$ cat src/rtl/axi_sram_pkg.sv
// rtl/axi_sram_pkg.sv - shared AXI widths, burst/resp encodings and FSM states for the SRAM read slave
package axi_sram_pkg;

  localparam int AXI_LEN_W   = 4;
  localparam int AXI_SIZE_W  = 3;
  localparam int AXI_BURST_W = 2;
  localparam int AXI_RESP_W  = 2;

  localparam logic [AXI_BURST_W-1:0] BURST_FIXED = 2'b00;
  localparam logic [AXI_BURST_W-1:0] BURST_INCR  = 2'b01;
  localparam logic [AXI_BURST_W-1:0] BURST_WRAP  = 2'b10;

  localparam logic [AXI_RESP_W-1:0] RESP_OKAY = 2'b00;

  typedef enum logic [1:0] {
    IDLE = 2'd0,
    READ = 2'd1,
    DATA = 2'd2
  } state_t;

  // Low-bit wrap mask for a WRAP burst; zero means the length is not a legal wrap size.
  function automatic logic [AXI_LEN_W-1:0] wrap_mask(input logic [AXI_LEN_W-1:0] len);
    case (len)
      4'd1, 4'd3, 4'd7, 4'd15: wrap_mask = len;
      default:                 wrap_mask = '0;
    endcase
  endfunction

endpackage

$ cat src/rtl/axi_burst_addr_gen.sv
// rtl/axi_burst_addr_gen.sv - combinational next word address for FIXED/INCR/WRAP bursts
module axi_burst_addr_gen
  import axi_sram_pkg::*;
#(
  parameter int AW = 14
) (
  input  logic [AW-1:0]          addr,
  input  logic [AXI_LEN_W-1:0]   len,
  input  logic [AXI_BURST_W-1:0] burst,
  output logic [AW-1:0]          next_addr
);

  logic [AW-1:0] incr_addr;
  logic [AW-1:0] mask;

  assign incr_addr = addr + AW'(1);
  assign mask      = AW'(wrap_mask(len));

  // Illegal wrap lengths and the reserved encoding both fall through to INCR.
  always_comb begin
    next_addr = incr_addr;
    if (burst == BURST_FIXED) begin
      next_addr = addr;
    end else if ((burst == BURST_WRAP) && (mask != '0)) begin
      next_addr = (addr & ~mask) | (incr_addr & mask);
    end
  end

endmodule

$ cat src/rtl/axi_sram_read_slave.sv
// rtl/axi_sram_read_slave.sv - AXI read-only slave serving bursts from a single-port SRAM
// One outstanding burst; every beat is a READ cycle (SRAM strobe) followed by a DATA cycle (R beat).
module axi_sram_read_slave
  import axi_sram_pkg::*;
#(
  parameter int ADDR_W  = 32,
  parameter int DATA_W  = 32,
  parameter int ID_W    = 8,
  parameter int SRAM_AW = 14
) (
  input  logic                   ACLK,
  input  logic                   ARESET,
  input  logic [ID_W-1:0]        ARID,
  input  logic [ADDR_W-1:0]      ARADDR,
  input  logic [AXI_LEN_W-1:0]   ARLEN,
  input  logic [AXI_SIZE_W-1:0]  ARSIZE,
  input  logic [AXI_BURST_W-1:0] ARBURST,
  input  logic                   ARVALID,
  output logic                   ARREADY,
  output logic [ID_W-1:0]        RID,
  output logic [DATA_W-1:0]      RDATA,
  output logic [AXI_RESP_W-1:0]  RRESP,
  output logic                   RLAST,
  output logic                   RVALID,
  input  logic                   RREADY,
  output logic                   SRAM_CS,
  output logic                   SRAM_OE,
  output logic [SRAM_AW-1:0]     SRAM_A,
  input  logic [DATA_W-1:0]      SRAM_DO
);

  state_t                 state;
  logic [ID_W-1:0]        id_q;
  logic [SRAM_AW-1:0]     addr_q;
  logic [AXI_LEN_W-1:0]   len_q;
  logic [AXI_BURST_W-1:0] burst_q;
  logic [AXI_LEN_W-1:0]   beat_q;
  logic [SRAM_AW-1:0]     next_addr;

  // Upper address bits are pre-decoded upstream; size is always a full word.
  logic unused_bits;
  assign unused_bits = ^{ARSIZE, ARADDR[ADDR_W-1:SRAM_AW+2], ARADDR[1:0]};

  axi_burst_addr_gen #(
    .AW (SRAM_AW)
  ) u_addr_gen (
    .addr      (addr_q),
    .len       (len_q),
    .burst     (burst_q),
    .next_addr (next_addr)
  );

  always_ff @(posedge ACLK) begin
    if (ARESET) begin
      state   <= IDLE;
      ARREADY <= 1'b1;
      RVALID  <= 1'b0;
      RLAST   <= 1'b0;
      RID     <= '0;
      RDATA   <= '0;
      RRESP   <= RESP_OKAY;
      SRAM_CS <= 1'b0;
      SRAM_OE <= 1'b0;
      SRAM_A  <= '0;
      id_q    <= '0;
      addr_q  <= '0;
      len_q   <= '0;
      burst_q <= BURST_INCR;
      beat_q  <= '0;
    end else begin
      case (state)
        IDLE: begin
          if (ARVALID && ARREADY) begin
            id_q    <= ARID;
            addr_q  <= ARADDR[SRAM_AW+1:2];
            len_q   <= ARLEN;
            burst_q <= ARBURST;
            beat_q  <= '0;
            ARREADY <= 1'b0;
            SRAM_CS <= 1'b1;
            SRAM_OE <= 1'b1;
            SRAM_A  <= ARADDR[SRAM_AW+1:2];
            state   <= READ;
          end
        end

        READ: begin
          // Data is registered here so RDATA stays put however long RREADY stalls.
          RDATA   <= SRAM_DO;
          SRAM_CS <= 1'b0;
          SRAM_OE <= 1'b0;
          RVALID  <= 1'b1;
          RID     <= id_q;
          RRESP   <= RESP_OKAY;
          RLAST   <= (beat_q == len_q);
          state   <= DATA;
        end

        DATA: begin
          if (RREADY) begin
            RVALID <= 1'b0;
            RLAST  <= 1'b0;
            if (RLAST) begin
              ARREADY <= 1'b1;
              state   <= IDLE;
            end else begin
              beat_q  <= beat_q + AXI_LEN_W'(1);
              addr_q  <= next_addr;
              SRAM_A  <= next_addr;
              SRAM_CS <= 1'b1;
              SRAM_OE <= 1'b1;
              state   <= READ;
            end
          end
        end

        default: begin
          state   <= IDLE;
          ARREADY <= 1'b1;
          RVALID  <= 1'b0;
          RLAST   <= 1'b0;
          SRAM_CS <= 1'b0;
          SRAM_OE <= 1'b0;
        end
      endcase
    end
  end

endmodule

$ cat config.mk
export PLATFORM = asap7
export DESIGN_NAME = axi_sram_read_slave
export DESIGN_NICKNAME = d
export VERILOG_FILES = /design/src/rtl/axi_sram_pkg.sv /design/src/rtl/axi_burst_addr_gen.sv /design/src/rtl/axi_sram_read_slave.sv
export SDC_FILE = /design/constraint.sdc
export NUM_CORES = 1
export LEC_CHECK = 0
export BUFFER_PORTS_ARGS = -buffer_cell BUFx4_ASAP7_75t_R
export CORE_MARGIN = 2
export CORE_UTILIZATION = 52
export CORNER = TC
export CTS_CLUSTER_DIAMETER = 8
export DETAILED_ROUTE_END_ITERATION = 12
export GPL_TIMING_DRIVEN = 0
export MAX_ROUTING_LAYER = M5
export PLACE_DENSITY = 0.82
export SYNTH_ARGS = -nofsm -noshare
export SYNTH_HDL_FRONTEND = slang
export SYNTH_SLANG_ARGS = --single-unit
$ cat constraint.sdc
# times in ps, capacitances in fF
create_clock -name ACLK -period 340 [get_ports ACLK]
set_input_delay 34 -clock ACLK [delete_from_list [all_inputs] [get_ports ACLK]]
set_output_delay 34 -clock ACLK [all_outputs]
set_load 1 [all_outputs]
==> results.py, run 1 <==
metrics = {
    "pwr": {
        "power.total_mw": 0.711,
        "switching_share": 0.315,
        "clkPwrFrac": 0.236,
        "peakVddDrop_mv": 4.22,
        "p_comb_frac": 0.290,
        "power_density_mw_per_mm2": 9740,
        "internal_power_mw": 0.487,
        "power_switching_mw": 0.224,
        "p_leak_nw": 69.1,
        "pwr-share-seq": 0.474,
    },
    "setup_path": {
        "worstSetupEndpointType": "flip-flop",
        "crit_type": "reg2reg",
        "path_cells": "OR5x1 -> BUFx3 -> OR4x1 -> OR4x1 -> AO21x1 -> AOI211x1",
        "critPathSlowestCell": "DFFHQNx1",
        "crit_required_ps": 392,
        "crit_fanout": 7,
        "cp_slowest_stage_delay_ps": 79,
        "critPathMostFrequentCell": "OR4x1",
        "start_kind": "flip-flop",
        "crit_arrival_ps": 369,
        "r2r_slack_ps": 23,
    },
    "layout": {
        "nFillCells": 533,
        "drive_gt1_frac": 0.492,
        "diodes": 0,
        "nets": 670,
        "fin_util": 0.716,
        "finalNonFillerCells": 664,
        "syn_to_final_growth_pct": 33.1,
        "finalInstanceArea_um2": 73.0,
    },
    "clock_tree": {
        "clock-sinks": 78,
        "cts_tree": "done",
        "clock_latency_ps": 70,
        "cts_setup_buffers": 0,
        "numCtsBuffers": 9,
        "clock_path_buffers": 2,
        "cts_max_level": 3,
        "root_buffer": "BUFx2",
        "cts_resized": 0,
        "clk_pin_slew_ps": 45,
    },
    "sta": {
        "setup_tns_ps": 0,
        "worst_slack_ps": 22.9,
        "timing.hold.ws_ps": 8.51,
        "final.min_clock_period_ps": 317,
        "relSlewSlack": 0.779,
        "hold_violations": 0,
        "grt_setup_unrepaired": "no",
        "setup_viol": 0,
        "tightest_slew_ps": 70.8,
        "finalMaxSlewViolations": 0,
        "period_share": 0.933,
        "max_freq_mhz": 3150,
        "skew_ps": 7.41,
    },
    "status": {
        "outcome": "completed",
    },
    "detailed_routing": {
        "antenna_left": 0,
        "wl_m4_um": 123,
        "m2_length_um": 540,
        "viasPerCell": 6.93,
        "dr.first_iter.drc_count": 121,
        "dr.pass1.iters": 4,
        "wirelength_um": 1410,
        "drc_errors": 0,
        "vias": 4602,
        "wl_per_cell_um": 2.12,
        "wl_m3_um": 657,
    },
    "place": {
        "place_inst": 630,
        "gp_congestion": 0.619,
        "placed_cell_area_um2": 69.5,
        "port_buffers": 122,
        "dp_hpwl_um": 1100,
        "pre_cts_ws_ps": 32.6,
    },
    "grt": {
        "grt_max_degree": 17,
        "gr-total-overflow": 0,
        "grt_util_all_layers": 0.106,
        "grt_pass1_wl_um": 2180,
        "first_global_vias": 4192,
    },
    "yosys": {
        "syn_inst": 433,
        "ys_seq_area_frac": 0.415,
        "yosysUniqueCellTypes": 31,
        "avgSynthCellArea_um2": 0.127,
        "yosys_warnings": 1,
        "yosys_register_bits": 78,
        "synth_area_um2": 54.9,
    },
    "floorplan": {
        "core_um2": 102,
        "rows": 37,
        "die_h_um": 14.3,
        "start_util": 0.538,
        "die_area_um2": 204,
        "die_w_um": 14.3,
        "io_pins": 146,
    },
    "run": {
        "maxCapViolations": 0,
    },
    "hold_path": {
        "hp-class": "in2reg",
    },
}
[synthesized netlist by cell type]
library cell	instances	area [um^2]
OR5x1	3	0.350
AOI211x1	5	0.875
NAND2x1	33	2.89
OA211x2	62	7.23
AND4x1	2	0.204
BUFx2	33	2.41
AOI21x1	6	0.700
AO32x1	8	0.933
AO221x1	1	0.146
NOR3x1	1	0.160
AND3x1	6	0.525
OAI21x1	3	0.350
OR2x2	7	0.612
AND2x2	9	0.787
AO22x1	1	0.131
AO211x2	2	0.467
NOR2x1	13	1.14
XNOR2x2	4	0.642
DFFHQNx1	78	22.7
INVx1	70	3.06
AO21x1	15	1.31
AOI221x1	4	0.816
OA221x2	1	0.233
TIELOx1	1	0.0437
OR3x1	42	3.67
BUFx3	4	0.350
OA21x2	10	1.02
AND5x1	3	0.350
OR4x1	4	0.408
OA22x2	1	0.146
XOR2x2	1	0.160
[metal layers]
| layer | part of all wire | vias up | global-route usage |
|---|---|---|---|
| M7 | 0 | - | - |
| M6 | 0 | 0 | - |
| M5 | 0.062 | 0 | 0.0358 |
| M4 | 0.087 | 80 | 0.0259 |
| M3 | 0.47 | 327 | 0.155 |
| M2 | 0.38 | 2402 | 0.181 |
| M1 | - | 1793 | - |
[kinds of logic after synthesis]
logic type,synth area share
and+or+nand+nor,0.202
xor gates and xnor gates,0.0146
AOI/OAI and AO/OA,0.262
other,0.000797
buffers and inverters,0.106
DFF,0.415
[layout make-up]
type | count | area [um^2] | share of cell area
multi-input combinational | 247 | 26.3 | 0.360
sequential | 78 | 22.7 | 0.312
timing repair buffer | 140 | 13.8 | 0.188
inverter | 70 | 3.06 | 0.0419
buffer | 37 | 2.76 | 0.0377
tap | 74 | 2.16 | 0.0296
clock inverter | 6 | 1.33 | 0.0182
clock buffer | 10 | 0.860 | 0.0118
tie | 2 | 0.0875 | 0.00120
[worst max-delay path, delay by kind of cell, from the launching register on]
family	cells	cell delay [ps]
flops	1	79
compound gates	2	40
buf+inv	1	26
simple gates	3	155
[cells in the final DEF, fill, tap and decap left out, types with 4 or more instances in the layout]
| cell type | netlist | routed |
|---|---|---|
| AO21x1 | 15 | 15 |
| NAND2x1 | 33 | 33 |
| INVx1 | 70 | 70 |
| OA211x2 | 62 | 62 |
| AND3x1 | 6 | 6 |
| AOI211x1 | 5 | 5 |
| AND2x2 | 9 | 9 |
| BUFx2 | 33 | 60 |
| OA21x2 | 10 | 10 |
| AOI221x1 | 4 | 4 |
| BUFx4 | 0 | 122 |
| OR2x2 | 7 | 7 |
| XNOR2x2 | 4 | 4 |
| AO32x1 | 8 | 8 |
| AOI21x1 | 6 | 6 |
| OR4x1 | 4 | 4 |
| DFFHQNx1 | 78 | 78 |
| NOR2x1 | 13 | 13 |
| OR3x1 | 42 | 42 |
| BUFx3 | 4 | 4 |
[sequential cells by signal (all words and copies together) (netlist names)]
register / cells
id_q: 8
burst_q: 2
RDATA: 32
RVALID: 1
ARREADY: 1
len_q: 4
RID: 8
beat_q: 4
addr_q: 14
RLAST: 1
SRAM_OE: 1
state: 2
[worst paths after layout]
check | cells after the start | to | start
worst max-delay path | 6 | addr_q[11] | addr_q[1]
worst min-delay path | 3 | burst_q[0] | ARBURST[0]
worst max register to register | 6 | addr_q[11] | addr_q[1]
worst min register to register | 1 | addr_q[2] | addr_q[2]
[power by group through the flow]
stage / registers (mW) / logic [mW] / clock network [mW]
3_3_place_gp: 0.349 / 0.201 / 0
3_5_place_dp: 0.350 / 0.203 / 0
4_1_cts: 0.337 / 0.207 / 0.169
6_report: 0.337 / 0.206 / 0.168
2_1_floorplan: 0.347 / 0.128 / 0
5_1_grt: 0.339 / 0.216 / 0.176
[repair_timing]
action,in CTS,in global routing
endpoints found under the setup margin,0,0
hold buffers,16,2
endpoints found under the hold margin,16,2
Power figures use the tool's default switching activity.
==> run 2: changes to the inputs <==
CORE_UTILIZATION = 48   (was 52)
PLACE_DENSITY = 0.77   (was 0.82)
==> run 2 against run 1 <==
Critical endpoint is now addr_q[9]. Highest routed layer unchanged. Clock skew shrank 3.3 ps. Utilization shrank 7.4 points. Global-route usage fell by 0.43 points. Flip-flop and latch count unchanged. Critical path depth unchanged. Sequential power hardly changed. Clock power rose by 33%. Power up 7.5%.
==> results.py, run 2 (same netlist as run 1, synthesis figures left out) <==
metrics = {
    "detailed_routing": {
        "drc_errors": 0,
        "wirelength_um": 1400,
        "dr.pass1.iters": 3,
        "vias": 4431,
        "wl_per_cell_um": 2.16,
        "viasPerCell": 6.82,
        "dr.first_iter.drc_count": 164,
        "antenna_left": 0,
    },
    "grt": {
        "gr-total-overflow": 0,
        "grt_util_all_layers": 0.101,
        "grt_pass1_wl_um": 2150,
        "grt_max_degree": 14,
        "first_global_vias": 4185,
    },
    "hold_path": {
        "hp-class": "in2reg",
    },
    "pwr": {
        "power_density_mw_per_mm2": 10600,
        "switching_share": 0.271,
        "pwr-share-seq": 0.443,
        "clkPwrFrac": 0.292,
        "p_comb_frac": 0.265,
        "peakVddDrop_mv": 4.88,
        "internal_power_mw": 0.557,
        "power_switching_mw": 0.207,
        "p_leak_nw": 69.2,
    },
    "layout": {
        "largest_register_ff_count": 32,
        "fin_util": 0.642,
        "max_flop_register": "RDATA",
        "layout_commonest_cell": "BUFx4",
        "syn_to_final_growth_pct": 31.1,
        "final_cell_mix": "BUFx4, DFFHQNx1, INVx1",
        "nets": 652,
        "diodes": 0,
        "top_regs": "RDATA: 32 flops, addr_q: 14 flops",
        "drive_gt1_frac": 0.476,
    },
    "setup_path": {
        "r2r_slack_ps": 31,
        "crit_type": "reg2reg",
        "path_cells": "OR5x1 -> BUFx3 -> OR4x1 -> OR3x1 -> AO32x1 -> OA211x2",
        "cp_slowest_stage_delay_ps": 72,
        "start_kind": "flip-flop",
        "critPathSlowestCell": "DFFHQNx1",
        "crit_arrival_ps": 370,
        "cp_num_buf_inv": 1,
        "cp_top_family": "simple AND/OR/NAND/NOR gates",
        "crit_required_ps": 400,
        "crit_fanout": 7,
        "worstSetupEndpointType": "flip-flop",
    },
    "sta": {
        "setup_viol": 0,
        "period_share": 0.910,
        "finalMaxSlewViolations": 0,
        "max_freq_mhz": 3230,
        "tightest_slew_ps": 69.3,
        "grt_setup_unrepaired": "no",
        "timing.hold.ws_ps": 6.11,
        "skew_ps": 4.10,
        "hold_violations": 0,
        "relSlewSlack": 0.783,
        "setup_tns_ps": 0,
        "final.min_clock_period_ps": 309,
    },
    "floorplan": {
        "io_pins": 146,
        "rows": 39,
        "die_area_um2": 216,
        "start_util": 0.490,
        "core_um2": 112,
        "die_h_um": 14.7,
        "die_w_um": 14.7,
    },
    "status": {
        "outcome": "completed",
    },
    "run": {
        "maxCapViolations": 0,
    },
    "clock_tree": {
        "clock_latency_ps": 64,
        "clock-sinks": 78,
        "clk_pin_slew_ps": 25,
        "cts_setup_buffers": 0,
        "cts_resized": 0,
        "cts_hold_buf": 0,
        "numCtsBuffers": 9,
        "root_buffer": "BUFx4",
        "cts_tree": "done",
        "cts_max_level": 3,
        "clock_path_buffers": 2,
    },
    "place": {
        "gp_congestion": 0.649,
        "dp_hpwl_um": 1100,
        "port_buffers": 122,
    },
}
run 2: layout make-up:
| cell class | instances | area [um^2] |
|---|---|---|
| flip-flops and latches | 78 | 22.7 |
| inverters | 70 | 3.06 |
| plain buffers | 37 | 2.76 |
| repair buffers | 122 | 12.5 |
| well taps | 78 | 2.27 |
| clock inverters | 2 | 0.175 |
| clock buffers | 14 | 2.14 |
| fillers | 627 | 40.1 |
| multi-input cells | 247 | 26.3 |
| tie cells | 2 | 0.0875 |
run 2: worst paths after layout:
path | startpoint | endpoint | depth (start not counted)
setup / recovery | addr_q[1] | addr_q[9] | 6
hold / removal | ARADDR[12] | addr_q[10] | 3
hold reg to reg | addr_q[2] | addr_q[2] | 1
setup reg to reg | addr_q[1] | addr_q[9] | 6
run 2: routing by layer:
layer	vias to the layer above	wire (um)	track usage
M1	1757	-	-
M6	0	0	-
M3	291	636	0.146
M4	80	116	0.0223
M2	2303	566	0.180
M5	0	83	0.0334
M7	-	0	-
run 2: tightest hold or removal path, stage by stage:
cell	delay [ps]
BUFx4	23
NAND2x1	13
AOI221x1	15
run 2: metrics by stage:
step | cells | worst slack [ps] | instance area [um^2] | power (mW)
3_5_place_dp | 634 | 33.6 | 69.6 | 0.553
6_report | 650 | 30.5 | 72.0 | 0.764
3_3_place_gp | 634 | 35.2 | 69.6 | 0.551
5_1_grt | 650 | 23.6 | 72.0 | 0.787
4_1_cts | 650 | 33.0 | 72.0 | 0.767
2_1_floorplan | 434 | 47.2 | 54.9 | 0.475
run 2: power by group through the flow:
stage               registers, mW  clock network [mW]  logic, mW
finish                      0.338               0.223      0.203
floorplan                   0.347                   0      0.128
global placement            0.349                   0      0.201
global route                0.340               0.234      0.213
CTS                         0.338               0.225      0.204
detailed placement          0.350                   0      0.203
==> run 3: changes to the inputs <==
CTS_CLUSTER_SIZE = 14   (was unset)
GPL_TIMING_DRIVEN = unset   (was 0)
==> run 3 against run 2 <==
Clock power shrank 29%. Final cell count shrank 3.7%. Largest power group unchanged. Maximum frequency grew 2.4%. Critical endpoint is now addr_q[11]. Register-to-register slack gained 7 ps.
==> results.py, run 3 (same netlist as run 1, synthesis figures left out) <==
metrics = {
    "status": {
        "outcome": "completed",
    },
    "grt": {
        "grt_util_all_layers": 0.0962,
        "first_global_vias": 4028,
        "grt_max_degree": 41,
        "grt_pass1_wl_um": 2050,
        "gr-total-overflow": 0,
    },
    "sta": {
        "setup_tns_ps": 0,
        "worst_slack_ps": 37.7,
        "finalMaxSlewViolations": 0,
        "hold_violations": 0,
        "final.min_clock_period_ps": 302,
        "tightest_slew_ps": 128,
        "period_share": 0.889,
        "max_freq_mhz": 3310,
        "relSlewSlack": 0.600,
        "setup_viol": 0,
        "skew_ps": 4.76,
        "grt_setup_unrepaired": "no",
    },
    "layout": {
        "top_regs": "RDATA: 32 flops, addr_q: 14 flops",
        "max_flop_register": "RDATA",
        "diodes": 0,
        "regArea_um2": 22.7,
        "drive_gt1_frac": 0.454,
        "final_cell_mix": "BUFx4, DFFHQNx1, INVx1",
        "layout_commonest_cell": "BUFx4",
        "nFillCells": 603,
        "largest_register_ff_count": 32,
        "finalNonFillerCells": 626,
        "syn_to_final_growth_pct": 27.1,
        "fin_util": 0.623,
        "multi_input_area_um2": 26.3,
        "nets": 628,
    },
    "setup_path": {
        "crit_arrival_ps": 353,
        "crit_start": "addr_q[2]",
        "cp_slowest_stage_delay_ps": 73,
        "r2r_slack_ps": 38,
        "crit_required_ps": 390,
        "path_cells": "OR5x1 -> OR4x1 -> OR4x1 -> AO21x1 -> AOI211x1",
        "start_kind": "flip-flop",
        "critPathMostFrequentCell": "OR4x1",
        "crit_fanout": 7,
        "rr_startpoint": "addr_q[2]",
        "worstSetupEndpointType": "flip-flop",
        "crit_type": "reg2reg",
        "critPathSlowestCell": "OR5x1",
    },
    "detailed_routing": {
        "drc_errors": 0,
        "topRoutingLayerUsed": "M5",
        "wl_per_cell_um": 2.12,
        "viasPerCell": 6.99,
        "m2_length_um": 522,
        "antenna_left": 0,
        "dr.pass1.iters": 4,
        "dr.first_iter.drc_count": 168,
        "wl_m3_um": 582,
        "wl_m4_um": 136,
        "wirelength_um": 1330,
        "vias": 4376,
    },
    "hold_path": {
        "min_from": "ARADDR[9]",
        "hp-class": "in2reg",
    },
    "pwr": {
        "p_leak_nw": 66.4,
        "peakVddDrop_mv": 4.48,
        "power.total_mw": 0.694,
        "power_density_mw_per_mm2": 9950,
    },
    "clock_tree": {
        "clock_latency_ps": 64,
        "clock-sinks": 78,
        "clk_pin_slew_ps": 27,
        "cts_max_level": 3,
        "clock_path_buffers": 2,
        "root_buffer": "BUFx4",
        "cts_tree": "done",
        "cts_resized": 0,
        "numCtsBuffers": 9,
    },
    "floorplan": {
        "die_w_um": 14.7,
        "io_pins": 146,
        "start_util": 0.490,
        "rows": 39,
        "die_area_um2": 216,
        "die_h_um": 14.7,
        "core_um2": 112,
    },
    "place": {
        "gp_congestion": 0.634,
        "dp_hpwl_um": 1000,
        "port_buffers": 122,
        "place_inst": 609,
        "pre_cts_ws_ps": 40.0,
    },
    "run": {
        "maxCapViolations": 0,
    },
}
run 3: critical path, delay by kind of cell (launching register included):
family / cells / cell delay (ps)
flops: 1 / 66
compound gates: 2 / 41
simple gates: 3 / 181
run 3: cell type report:
type / count / area share
clock buffers: 11 / 0.0153
clock inverters: 5 / 0.00606
inverters: 70 / 0.0441
multi-input cells: 247 / 0.377
flip-flops and latches: 78 / 0.326
well taps: 78 / 0.0326
tie cells: 2 / 0.00125
repair buffers: 135 / 0.198
run 3: stage by stage:
step / instance area (um^2) / hold slack [ps]
2_1_floorplan: 54.9 / 47.6
3_3_place_gp: 68.2 / 64.9
3_5_place_dp: 68.2 / 66.4
4_1_cts: 69.7 / 4.13
5_1_grt: 69.7 / 1.27
6_report: 69.7 / 5.08
run 3: per-layer routing:
metal	up-vias	GRT usage
M1	1709	-
M6	0	-
M5	0	0.0343
M4	81	0.0306
M7	-	-
M2	2289	0.168
M3	297	0.131
run 3: worst paths after layout:
kind	endpoint	depth (start not counted)
setup / recovery	addr_q[11]	5
hold / removal	addr_q[7]	3
setup reg to reg	addr_q[11]	5
hold reg to reg	addr_q[2]	1
run 3: power by group:
part	switching (mW)	internal, mW	leakage [nW]
Combinational	0.0852	0.112	47.2
Sequential	0.0205	0.317	17.4
Clock	0.0982	0.0607	1.70
Total	0.204	0.490	66.4
run 3: timing repair:
action	CTS	global route
endpoints found under the hold margin	2	0
setup buffers	0	0
hold buffers	1	0
